==> src/rtl/multicycle_controller.sv <==
// Control FSM for a multicycle RV32I datapath: sequences the shared memory, IR and ALU,
// one state per cycle, driving every write enable, mux select and ALU/immediate control.
module multicycle_controller #(
    parameter int unsigned STATE_W = 4
) (
    input  logic               clk,
    input  logic               rst,
    input  logic [6:0]         op,
    input  logic [2:0]         func3,
    input  logic [6:0]         func7,
    input  logic               zero,
    input  logic               branchLEG,
    output logic               PCWrite,
    output logic               AdrSrc,
    output logic               MemWrite,
    output logic               IRWrite,
    output logic               RegWrite,
    output logic [1:0]         ResultSrc,
    output logic [1:0]         ALUSrcA,
    output logic [1:0]         ALUSrcB,
    output logic [2:0]         ALUControl,
    output logic [2:0]         ImmSrc,
    output logic               done,
    output logic               illegal,
    output logic [STATE_W-1:0] state
);

    typedef enum logic [STATE_W-1:0] {
        StFetch   = STATE_W'(0),
        StDecode  = STATE_W'(1),
        StMemAdr  = STATE_W'(2),
        StMemRead = STATE_W'(3),
        StMemWb   = STATE_W'(4),
        StMemWr   = STATE_W'(5),
        StExecR   = STATE_W'(6),
        StExecI   = STATE_W'(7),
        StAluWb   = STATE_W'(8),
        StBranch  = STATE_W'(9),
        StJal     = STATE_W'(10),
        StJalr    = STATE_W'(11),
        StLui     = STATE_W'(12)
    } state_e;

    localparam logic [2:0] AluAdd = 3'b000, AluSub = 3'b001, AluAnd = 3'b010, AluOr = 3'b011,
                           AluXor = 3'b100, AluSlt = 3'b101, AluSltu = 3'b110;
    localparam logic [2:0] ImmI = 3'b000, ImmS = 3'b001, ImmB = 3'b010, ImmJ = 3'b011,
                           ImmU = 3'b100;

    state_e state_q, state_d;
    logic   pc_we, mem_we, ir_we, reg_we;

    // Only func7[5] matters (SUB vs ADD); the remaining bits are ignored.
    logic unused_func7;
    assign unused_func7 = ^{func7[6], func7[4:0]};

    function automatic logic [2:0] alu_dec(input logic [2:0] f3, input logic sub);
        case (f3)
            3'b000:  return sub ? AluSub : AluAdd;
            3'b111:  return AluAnd;
            3'b110:  return AluOr;
            3'b100:  return AluXor;
            3'b010:  return AluSlt;
            3'b011:  return AluSltu;
            default: return AluAdd;
        endcase
    endfunction

    always_ff @(posedge clk or posedge rst) begin
        if (rst) state_q <= StFetch;
        else     state_q <= state_d;
    end

    always_comb begin
        state_d    = StFetch;
        pc_we      = 1'b0;
        AdrSrc     = 1'b0;
        mem_we     = 1'b0;
        ir_we      = 1'b0;
        reg_we     = 1'b0;
        ResultSrc  = 2'b00;
        ALUSrcA    = 2'b00;
        ALUSrcB    = 2'b00;
        ALUControl = AluAdd;
        ImmSrc     = ImmI;
        done       = 1'b0;
        illegal    = 1'b0;
        case (state_q)
            StFetch: begin
                ir_we     = 1'b1;
                pc_we     = 1'b1;
                ALUSrcB   = 2'b10;
                ResultSrc = 2'b10;
                state_d   = StDecode;
            end
            StDecode: begin
                ALUSrcA = 2'b01;
                ALUSrcB = 2'b01;
                case (op)
                    7'b0000011: begin ImmSrc = ImmI; state_d = StMemAdr; end
                    7'b0100011: begin ImmSrc = ImmS; state_d = StMemAdr; end
                    7'b0110011: state_d = StExecR;
                    7'b0010011: begin ImmSrc = ImmI; state_d = StExecI; end
                    7'b1100011: begin ImmSrc = ImmB; state_d = StBranch; end
                    7'b1101111: begin ImmSrc = ImmJ; state_d = StJal; end
                    7'b1100111: begin ImmSrc = ImmI; state_d = StJalr; end
                    7'b0110111: begin ImmSrc = ImmU; state_d = StLui; end
                    default:    illegal = 1'b1;
                endcase
            end
            StMemAdr: begin
                ALUSrcA = 2'b10;
                ALUSrcB = 2'b01;
                ImmSrc  = op[5] ? ImmS : ImmI;
                state_d = op[5] ? StMemWr : StMemRead;
            end
            StMemRead: begin
                AdrSrc  = 1'b1;
                state_d = StMemWb;
            end
            StMemWb: begin
                ResultSrc = 2'b01;
                reg_we    = 1'b1;
                done      = 1'b1;
            end
            StMemWr: begin
                AdrSrc = 1'b1;
                mem_we = 1'b1;
                done   = 1'b1;
            end
            StExecR: begin
                ALUSrcA    = 2'b10;
                ALUControl = alu_dec(func3, func7[5]);
                state_d    = StAluWb;
            end
            StExecI: begin
                ALUSrcA    = 2'b10;
                ALUSrcB    = 2'b01;
                ALUControl = alu_dec(func3, 1'b0);
                state_d    = StAluWb;
            end
            StAluWb: begin
                reg_we = 1'b1;
                done   = 1'b1;
            end
            StBranch: begin
                ALUSrcA = 2'b10;
                done    = 1'b1;
                case (func3)
                    3'b000:  begin ALUControl = AluSub; pc_we = zero;       end
                    3'b001:  begin ALUControl = AluSub; pc_we = ~zero;      end
                    3'b100:  begin ALUControl = AluSlt; pc_we = branchLEG;  end
                    3'b101:  begin ALUControl = AluSlt; pc_we = ~branchLEG; end
                    default: ;
                endcase
            end
            // PC takes the target held in ALUOut while ALU forms the link address.
            StJal: begin
                pc_we   = 1'b1;
                ALUSrcA = 2'b01;
                ALUSrcB = 2'b10;
                state_d = StAluWb;
            end
            StJalr: begin
                ALUSrcA = 2'b10;
                ALUSrcB = 2'b01;
                state_d = StJal;
            end
            StLui: begin
                ImmSrc    = ImmU;
                ResultSrc = 2'b11;
                reg_we    = 1'b1;
                done      = 1'b1;
            end
            default: ;
        endcase
    end

    // Write enables are held off for the whole reset pulse, not just until the next edge.
    assign PCWrite  = pc_we & ~rst;
    assign MemWrite = mem_we & ~rst;
    assign IRWrite  = ir_we & ~rst;
    assign RegWrite = reg_we & ~rst;
    assign state    = state_q;

endmodule
==> config.mk <==
export PLATFORM = ihp-sg13g2
export DESIGN_NAME = multicycle_controller
export DESIGN_NICKNAME = d
export VERILOG_FILES = /design/src/rtl/multicycle_controller.sv
export SDC_FILE = /design/constraint.sdc
export NUM_CORES = 1
export LEC_CHECK = 0
export ABC_AREA = 1
export BUFFER_PORTS_ARGS = -buffer_cell sg13g2_buf_4
export CORE_AREA = 18 18 81 84
export DETAILED_ROUTE_END_ITERATION = 7
export DIE_AREA = 0 0 99 102
export SETUP_SLACK_MARGIN = 0.1
export SLEW_MARGIN = 5
export SYNTH_ARGS = -nofsm -noshare
export SYNTH_HDL_FRONTEND = slang
export SYNTH_SLANG_ARGS = --single-unit
==> constraint.sdc <==
create_clock -name clk -period 1.7 [get_ports clk]
set_clock_uncertainty 0.2 [all_clocks]
set_input_delay 0.51 -clock clk [delete_from_list [all_inputs] [get_ports clk]]
set_output_delay 0.51 -clock clk [all_outputs]
set_load 0.05 [all_outputs]
==> out/metrics.yaml, run 1 <==
status: "finished with violations"
violations: "setup timing"
die_w_um: 99
syn_inst: 111
diodes: 0
clk_latency_ns: 0.13
fin_crit_ns: 1.85
row_count: 17
multi_input_area_um2: 891
clkTransAtPathRegs_ns: 0.03
worstHoldStart: "state[0]"
ir_drop_mv: 5.46
seqCellArea_um2: 203
drt_iter0_markers: 61
grt_start_max_net_pins: 7
end_kind: "output pin"
antenna_found_initial: 0
numCtsBuffers: 3
period_share_pct: 109
whs_path_depth: 2
p_leak_uw: 0.120
drtAntennaViolNets: 0
setup-violations-final: 6
holdWs_ns: 0.223
synthMuxAreaShare_pct: 0
reg2reg_depth: 6
ys_seq_area_share_pct: 18.1
drt_wl_total_mm: 3.97
synth_simple_gate_area_share_pct: 60.7
grt_pass1_wl_mm: 6.25
synth_comb_area_leader: "simple AND/OR/NAND/NOR gates"
grt_usage_pct: 5.54
synth_area_um2: 1090
synth_compound_area_share_pct: 8.85
slew_viol_final: 0
fill_cells: 230
largest_reg_flops: 4
yosys_warnings: 1
path_delay_family: "simple AND/OR/NAND/NOR gates"
area_growth_pct: 133
setup_slack_ns: -0.145
tightest_slew_ns: 0.191
syn_area_per_cell_um2: 9.77
yosys_register_bits: 4
slew_headroom_pct: 92.4
cts_hold_buf: 0
rr_startpoint: "state[3]"
wl_metal2_mm: 2.35
cp_cell_sequence: "buf_16, nand2_2, nor2_2, buf_4, nand2_1, nand3_1, nor3_2, buf_8"
rr_endpoint: "state[2]"
clock_path_buffers: 2
start_util_pct: 27.1
drv_fanout: 0
first_pass_iters: 4
metal4WireLength_um: 71
wire_per_inst_um: 19.9
drive_gt1_share_pct: 56.8
fmax_ghz: 0.542
start_kind: "primary input"
slowest_stage: "nor3_2"
wl_metal3_mm: 1.55
core_um2: 4010
cts_htree_levels: 1
cp_data_required_time_ns: 0.99
rsz0062_at_grt: "yes"
synth_ff_type: "dfrbpq_1"
hp-class: "reg -> reg"
hold_end: "state[0]"
fp.dieArea_um2: 10100
cellPowerDensity_nw_per_um2: 368
critPathMaxStageDelay_ns: 0.12
dp.final_hpwl_mm: 2.92
syn_nets: 132
boundaryPins: 44
rrSetupSlack_ns: 0.57
critPathKind: "in -> out"
synth_xor_area_share_pct: 0
first_global_vias: 959
yosysUniqueCellTypes: 20
drt-vias-per-instance: 4.81
hold_violations: 0
cts.sinks: 4
drc_errors: 0
worstPathArrival_ns: 1.14
crit_buf_inv: 3
root_buffer: "buf_2"
num-nets-final: 222
cp_max_fo: 3
gp_congestion: 0.523
vias: 958
taps: 0
maxCapViolCount: 0
fp.dieH_um: 102
cts_tree: "done"
fin_util_pct: 63.0
overflow: 0
port_buffers: 37
-- cell usage after synthesis (3+ instances only) --
cell      number  area share, %
nand3_1       11            9.2
nor2_2         4            4.0
nand2_2        5            5.0
a21oi_1        5            4.2
inv_4          3            3.0
nand2b_1       3            2.5
a22oi_1        3            3.0
nor2_1        13            8.7
nand2_1       29             19
dfrbpq_1       4             18
inv_1         16            8.0
-- worst max path at each step --
stage          start         to  cells after the start
2_1_floorplan  op[4]    illegal                      6
3_3_place_gp   op[4]  ImmSrc[0]                      9
3_5_place_dp   op[4]  ImmSrc[0]                      9
4_1_cts        op[1]    illegal                      8
5_1_grt        op[5]    illegal                      8
6_report       op[1]    illegal                      8
-- repair_timing --
action / in CTS / in global routing
resized for setup: 32 / 24
pin swaps: 19 / 16
endpoints found under the setup margin: 16 / 18
setup buffers: 11 / 13
-- layer usage --
layer | up-vias | share of wire (%) | track usage, %
Metal5 | - | 0 | 0
Metal3 | 9 | 39 | 7.43
Metal1 | 531 | - | -
Metal4 | 0 | 1.8 | 0.0470
Metal2 | 418 | 59 | 15.5
-- placed cells by master (no fill, tap or decap), types with 4 or more instances in the layout --
| cell | synthesis | layout |
|---|---|---|
| buf_1 | 0 | 39 |
| buf_16 | 0 | 4 |
| buf_2 | 0 | 9 |
| buf_4 | 0 | 15 |
| buf_8 | 0 | 21 |
| dfrbpq_2 | 0 | 4 |
| inv_1 | 16 | 7 |
| inv_2 | 2 | 9 |
| nand2_1 | 29 | 10 |
| nand2_2 | 5 | 24 |
| nand3_1 | 11 | 11 |
| nor2_1 | 13 | 4 |
| nor2_2 | 4 | 13 |
| nor3_2 | 2 | 4 |
-- power breakdown --
| part | switching, µW | internal [µW] |
|---|---|---|
| combinational | 377 | 328 |
| clock | 22.3 | 34.4 |
| sequential | 14.5 | 153 |
| total | 414 | 515 |
-- metrics by stage --
stage | TNS (ns) | instance area (µm²) | setup slack (ns) | total power, µW | cells
2_1_floorplan | -0.110 | 1200 | -0.0687 | 483 | 111
3_3_place_gp | -0.775 | 1910 | -0.204 | 682 | 172
3_5_place_dp | -0.814 | 1910 | -0.201 | 690 | 172
4_1_cts | -0.482 | 2290 | -0.138 | 873 | 186
5_1_grt | -0.845 | 2530 | -0.193 | 978 | 199
6_report | -0.503 | 2530 | -0.145 | 928 | 199
-- cells by family (layout without fill, tap and decap cells) --
kind of cell,after synthesis,count (layout)
AOI/OAI and AO/OA,10,10
buffers and inverters,21,109
and+or+nand+nor,76,76
DFF,4,4
-- layout make-up --
| cell class | count | share of cell area, % |
|---|---|---|
| sequential | 4 | 8.05 |
| timing repair buffer | 85 | 48.8 |
| inverter | 21 | 6.82 |
| clock buffer | 3 | 1.08 |
| multi-input combinational | 86 | 35.3 |
-- worst register-to-register path, stage by stage, from the launching register on --
cell      delay, ns
dfrbpq_2       0.22
nor2_2         0.13
nand2_2        0.14
inv_4          0.06
nand3_1        0.11
buf_1          0.09
nand3_1        0.06
(Power assumes the default switching activity.)
==> run 2: changes to the inputs <==
==> constraint.sdc (replaced) <==
create_clock -name clk -period 1.6 [get_ports clk]
set_clock_uncertainty 0.2 [all_clocks]
set_input_delay 0.48 -clock clk [delete_from_list [all_inputs] [get_ports clk]]
set_output_delay 0.48 -clock clk [all_outputs]
set_load 0.05 [all_outputs]
==> run 2 against run 1 <==
Compared with the run above: the flow still finishes with violations (setup timing); worst setup slack worse by 0.030 ns; combinational power is 2% higher; flip-flop and latch count stayed put; routed wire length stayed put; hold slack better by 0.018 ns; final area is 2.0% higher; die area stayed put; count of clock-buffer cells in the layout stayed put.
==> out/metrics.yaml, run 2 (same netlist as run 1, synthesis figures left out) <==
worstPathArrival_ns: 1.09  # -0.05 ns
drt-vias-per-instance: 4.83  # +0.40%
wire_per_inst_um: 20.0  # +0.51%
grt_start_max_net_pins: 7  # unchanged
fp.dieArea_um2: 10100  # unchanged
clk_latency_ns: 0.15  # +0.02 ns
first_pass_iters: 4  # unchanged
status: "finished with violations"
cellPowerDensity_nw_per_um2: 375  # +1.9%
start_kind: "primary input"
setup-violations-final: 9  # +3
root_buffer: "buf_2"
fin_crit_ns: 1.77
final_common_cell: "buf_1"
antenna_found_initial: 0  # unchanged
cts_tree: "done"
final_cell_mix: "buf_1 (40), nand2_2 (24), buf_8 (23), nor2_2 (13), buf_4 (12)"
clkTransAtPathRegs_ns: 0.03  # about the same
hold_violations: 0  # unchanged
setup_tns_ns: -0.801  # -0.298 ns
grt_usage_pct: 5.53  # -0.010 points
fmax_ghz: 0.563
drive_gt1_share_pct: 57.1  # +0.29 points
fp.dieH_um: 102  # unchanged
rsz0062_at_grt: "yes"
metal4WireLength_um: 120  # +69%
slew_headroom_pct: 93.1  # +0.71 points
die_w_um: 99  # unchanged
area_growth_pct: 137
tightest_slew_ns: 0.173  # -0.0178 ns
drc_errors: 0  # unchanged
num-nets-final: 221  # -0.45%
violations: "setup timing"
cts_htree_levels: 1  # unchanged
cts.sinks: 4  # unchanged
grt_pass1_wl_mm: 6.20  # -0.80%
drv_fanout: 0  # unchanged
diodes: 0  # unchanged
period_share_pct: 111
clock_path_buffers: 2  # unchanged
first_global_vias: 973  # +1.5%
setup_slack_ns: -0.175  # -0.0296 ns
start_util_pct: 27.1  # unchanged
cp_max_fo: 4  # +1
port_buffers: 37  # unchanged
boundaryPins: 44  # unchanged
dp.final_hpwl_mm: 3.01  # +3.1%
core_um2: 4010  # unchanged
numCtsBuffers: 3  # unchanged
taps: 0  # unchanged
cts_hold_buf: 0  # unchanged
fin_util_pct: 64.3  # +1.3 points
gp_congestion: 0.533  # +1.9%
ir_drop_mv: 8.58  # +57%
critPathKind: "in -> out"
p_leak_uw: 0.119  # -0.85%
overflow: 0  # unchanged
largest_reg_flops: 4  # unchanged
fill_cells: 232  # +0.87%
slew_viol_final: 0  # unchanged
drt_wl_total_mm: 3.97  # unchanged
rrSetupSlack_ns: 0.24  # -0.33 ns
wl_metal2_mm: 2.35  # about the same
holdWs_ns: 0.241  # +0.0177 ns
end_kind: "output pin"
cp_data_required_time_ns: 0.92  # -0.07 ns
drtAntennaViolNets: 0  # unchanged
wl_metal3_mm: 1.50  # -3.2%
maxCapViolCount: 0  # unchanged
drt_iter0_markers: 43  # -30%
row_count: 17  # unchanged
place_inst: 173  # +0.58%
final_cells: 198  # -0.50%
hp-class: "reg -> reg"
vias: 957  # -0.10%
## run 2: power breakdown
part / switching (µW) / total, µW / internal, µW
Sequential: 19.9 / 182 / 162
Combinational: 383 / 718 / 334
Clock: 28.6 / 65.3 / 36.6
Total: 432 / 965 / 533
## run 2: routing by layer
metal | GRT usage (%) | vias to the layer above | part of all wire, %
Metal2 | 15.9 | 412 | 59
Metal4 | 0.376 | 0 | 3.0
Metal3 | 6.80 | 18 | 38
Metal5 | 0 | - | 0
Metal1 | - | 527 | -
## run 2: through the flow
step | total power [µW] | area [µm²] | worst slack (ns)
floorplan | 517 | 1220 | -0.109
global placement | 728 | 1940 | -0.243
finish | 965 | 2580 | -0.175
global route | 1010 | 2580 | -0.257
detailed placement | 733 | 1940 | -0.251
CTS | 954 | 2520 | -0.182
## run 2: what timing repair did
action	in CTS	in global routing
setup endpoints to repair	17	18
setup buffers	19	3
hold endpoints to repair	0	0
resized for setup	53	5
cloned	0	0
pin swaps	21	15
## run 2: final timing paths
check / from / end / depth (start not counted)
min in group asynchronous: rst / state[3] / 2
max in group asynchronous: rst / state[2] / 2
setup / recovery: op[0] / ImmSrc[2] / 8
hold / removal: state[0] / state[0] / 2
setup reg to reg: state[3] / state[2] / 11
hold reg to reg: state[0] / state[0] / 2
## run 2: area by class of cell
cell class                      instances  area [µm²]  area share [%]
Timing Repair Buffer                   84        1270            49.3
Inverter                               21         181            7.04
Clock buffer                            3        27.2            1.06
Multi-Input combinational cell         86         894            34.7
Sequential cell                         4         203            7.89
## run 2: critical path, stage by stage
cell and delay (ns):
buf_8 0.05, nand2_2 0.07, nor2_2 0.10, buf_1 0.09, buf_1 0.06, nand3_1 0.10, nand2_2 0.06, buf_8 0.09
==> run 3: changes to the inputs <==
--- a/config.mk
+++ b/config.mk
@@ -11,6 +11,7 @@
 export DETAILED_ROUTE_END_ITERATION = 7
 export DIE_AREA = 0 0 99 102
 export SETUP_SLACK_MARGIN = 0.1
+export SKIP_CTS_REPAIR_TIMING = 1
 export SLEW_MARGIN = 5
 export SYNTH_ARGS = -nofsm -noshare
 export SYNTH_HDL_FRONTEND = slang
==> run 3 against run 2 <==
Compared with the run above: the flow still finishes with violations (setup timing); clock power down 10%; global-route usage down 0.87 points; sequential power about the same; power increased by 2.7%; flip-flop and latch count unchanged; non-clock buffer count down 4; fmax shrank 1.8%; hold slack worse by 0.053 ns; worst setup slack worse by 0.032 ns; first-iteration DRC count down 28%; final cell count decreased by 2.0%.
==> out/metrics.yaml, run 3 (same netlist as run 1, synthesis figures left out) <==
status: "finished with violations"
violations: "setup timing"
critPathMaxStageDelay_ns: 0.14  # +0.04 ns
cts_tree: "done"
tightest_slew_ns: 0.169  # -0.00415 ns
grt_usage_pct: 4.66  # -0.87 points
diodes: 0  # unchanged
seqCellArea_um2: 203  # unchanged
wire_per_inst_um: 19.7  # -1.6%
numCtsBuffers: 3  # unchanged
rr_endpoint: "state[1]"
rr_startpoint: "state[0]"
netSwitchingFraction_pct: 44.0  # -0.69 points
fill_cells: 233  # +0.43%
rsz0062_at_grt: "yes"
drv_fanout: 0  # unchanged
worstSetupStartpoint: "op[4]"
combPwrFrac_pct: 75.7  # +1.3 points
hold_violations: 0  # unchanged
final_common_cell: "buf_1"
drtAntennaViolNets: 0  # unchanged
fmax_ghz: 0.554  # -1.8%
taps: 0  # unchanged
fin_crit_ns: 1.81  # +0.0320 ns
crit_end: "ImmSrc[1]"
drc_errors: 0  # unchanged
period_share_pct: 113  # +2.0 points
cellPowerDensity_nw_per_um2: 396  # +5.8%
hp-class: "reg -> reg"
cts.sinks: 4  # unchanged
boundaryPins: 44  # unchanged
overflow: 0  # unchanged
drt-vias-per-instance: 4.82  # -0.28%
power_uw: 991  # +2.7%
drt_iter0_markers: 31  # -28%
critPathKind: "in -> out"
row_count: 17  # unchanged
port_buffers: 37  # unchanged
rrSetupSlack_ns: 0.53  # +0.29 ns
clk_latency_ns: 0.13  # -0.02 ns
p_int_uw: 554  # +3.9%
cp_max_fo: 4  # unchanged
setup-violations-final: 7  # -2
multi_input_area_um2: 894  # unchanged
clkTransAtPathRegs_ns: 0.03  # about the same
p_leak_uw: 0.122  # +2.3%
crit_buf_inv: 4  # unchanged
slew_viol_final: 0  # unchanged
cp_cell_sequence: "buf_16, inv_8, nand2_2, nor2_2, nand3_1, buf_1, a21oi_2, buf_8"
final_cell_mix: "buf_1 (36), nand2_2 (24), buf_8 (22), buf_4 (14), nor2_2 (13)"
start_kind: "primary input"
gp_congestion: 0.533  # unchanged
fp.dieArea_um2: 10100  # unchanged
drive_gt1_share_pct: 58.2  # +1.2 points
worstPathArrival_ns: 1.13  # +0.04 ns
fp.dieH_um: 102  # unchanged
vias: 935  # -2.3%
start_util_pct: 27.1  # unchanged
cp_num_cells: 8  # unchanged
holdWs_ns: 0.188  # -0.0527 ns
place_inst: 173  # unchanged
num-nets-final: 217  # -1.8%
power.share.clock_pct: 5.9  # -0.9 points
setup_slack_ns: -0.207  # -0.0320 ns
final_cells: 194  # -2.0%
first_pass_iters: 4  # unchanged
root_buffer: "buf_2"
cts_htree_levels: 1  # unchanged
slew_headroom_pct: 93.3  # +0.17 points
largest_reg_flops: 4  # unchanged
core_um2: 4010  # unchanged
clock_path_buffers: 2  # unchanged
antenna_found_initial: 0  # unchanged
ir_drop_mv: 3.73  # -57%
path_delay_family: "simple AND/OR/NAND/NOR gates"
first_global_vias: 877  # -9.9%
maxCapViolCount: 0  # unchanged
end_kind: "output pin"
whs_path_depth: 3  # +1
cp_data_required_time_ns: 0.92  # about the same
drt_wl_total_mm: 3.83  # -3.6%
grt_start_max_net_pins: 7  # unchanged
p_switching_uw: 436  # +1.1%
reg2reg_depth: 7  # -4
pwr-share-seq_pct: 18.4  # -0.5 points
grt_pass1_wl_mm: 5.36  # -14%
die_w_um: 99  # unchanged
slowest_stage: "nand3_1"
dp.final_hpwl_mm: 3.01  # unchanged
area_growth_pct: 130
==> run 3: cell count changes in the layout (fill, tap and decap cells not counted), sizes merged <==
cell	delta
buf	-4
==> run 3: metrics by stage <==
stage                     area (µm²)  setup TNS (ns)  setup WS [ns]  utilization (%)
after global placement          1940           -1.02         -0.243             48.3
final                           2500          -0.825         -0.207             62.4
after floorplan                 1220          -0.245         -0.109                -
after global routing            2500           -1.40         -0.244             62.4
after detailed placement        1940           -1.08         -0.251             48.3
after CTS                       1960           -1.13         -0.251             49.0
==> run 3: how the worst min path moves through the flow <==
stage,endpoint,slack (ns),start
floorplan,state[0],0.22,state[0]
global placement,state[0],0.18,state[2]
detailed placement,state[0],0.19,state[2]
CTS,state[0],0.20,state[2]
global route,state[0],0.21,state[1]
finish,state[0],0.19,state[1]
==> run 3: layer usage <==
layer / vias up / wire length, µm / track usage, %
Metal1: 518 / - / -
Metal5: - / 0 / 0
Metal3: 12 / 1510 / 6.76
Metal2: 405 / 2280 / 12.5
Metal4: 0 / 36 / 0
==> run 3: worst register-to-register path, stage delays in order (launching register included) <==
cell and delay [ns]:
dfrbpq_2 0.23, nand2_2 0.08, inv_2 0.05, nand2_2 0.08, buf_1 0.11, buf_1 0.07
a21oi_1 0.06, nand2b_1 0.07
==> run 3: cell type report <==
type	count	share of cell area, %
timing repair buffer	80	48.0
inverter	21	6.97
clock buffer	3	1.09
sequential	4	8.13
multi-input combinational	86	35.8
==> run 3: power by group through the flow <==
stage / Clock (µW) / Combinational, µW / Sequential [µW]
after floorplan: 0 / 304 / 213
after global placement: 0 / 544 / 184
after detailed placement: 0 / 549 / 185
after CTS: 59.0 / 550 / 183
after global routing: 63.8 / 790 / 184
final: 58.7 / 750 / 182
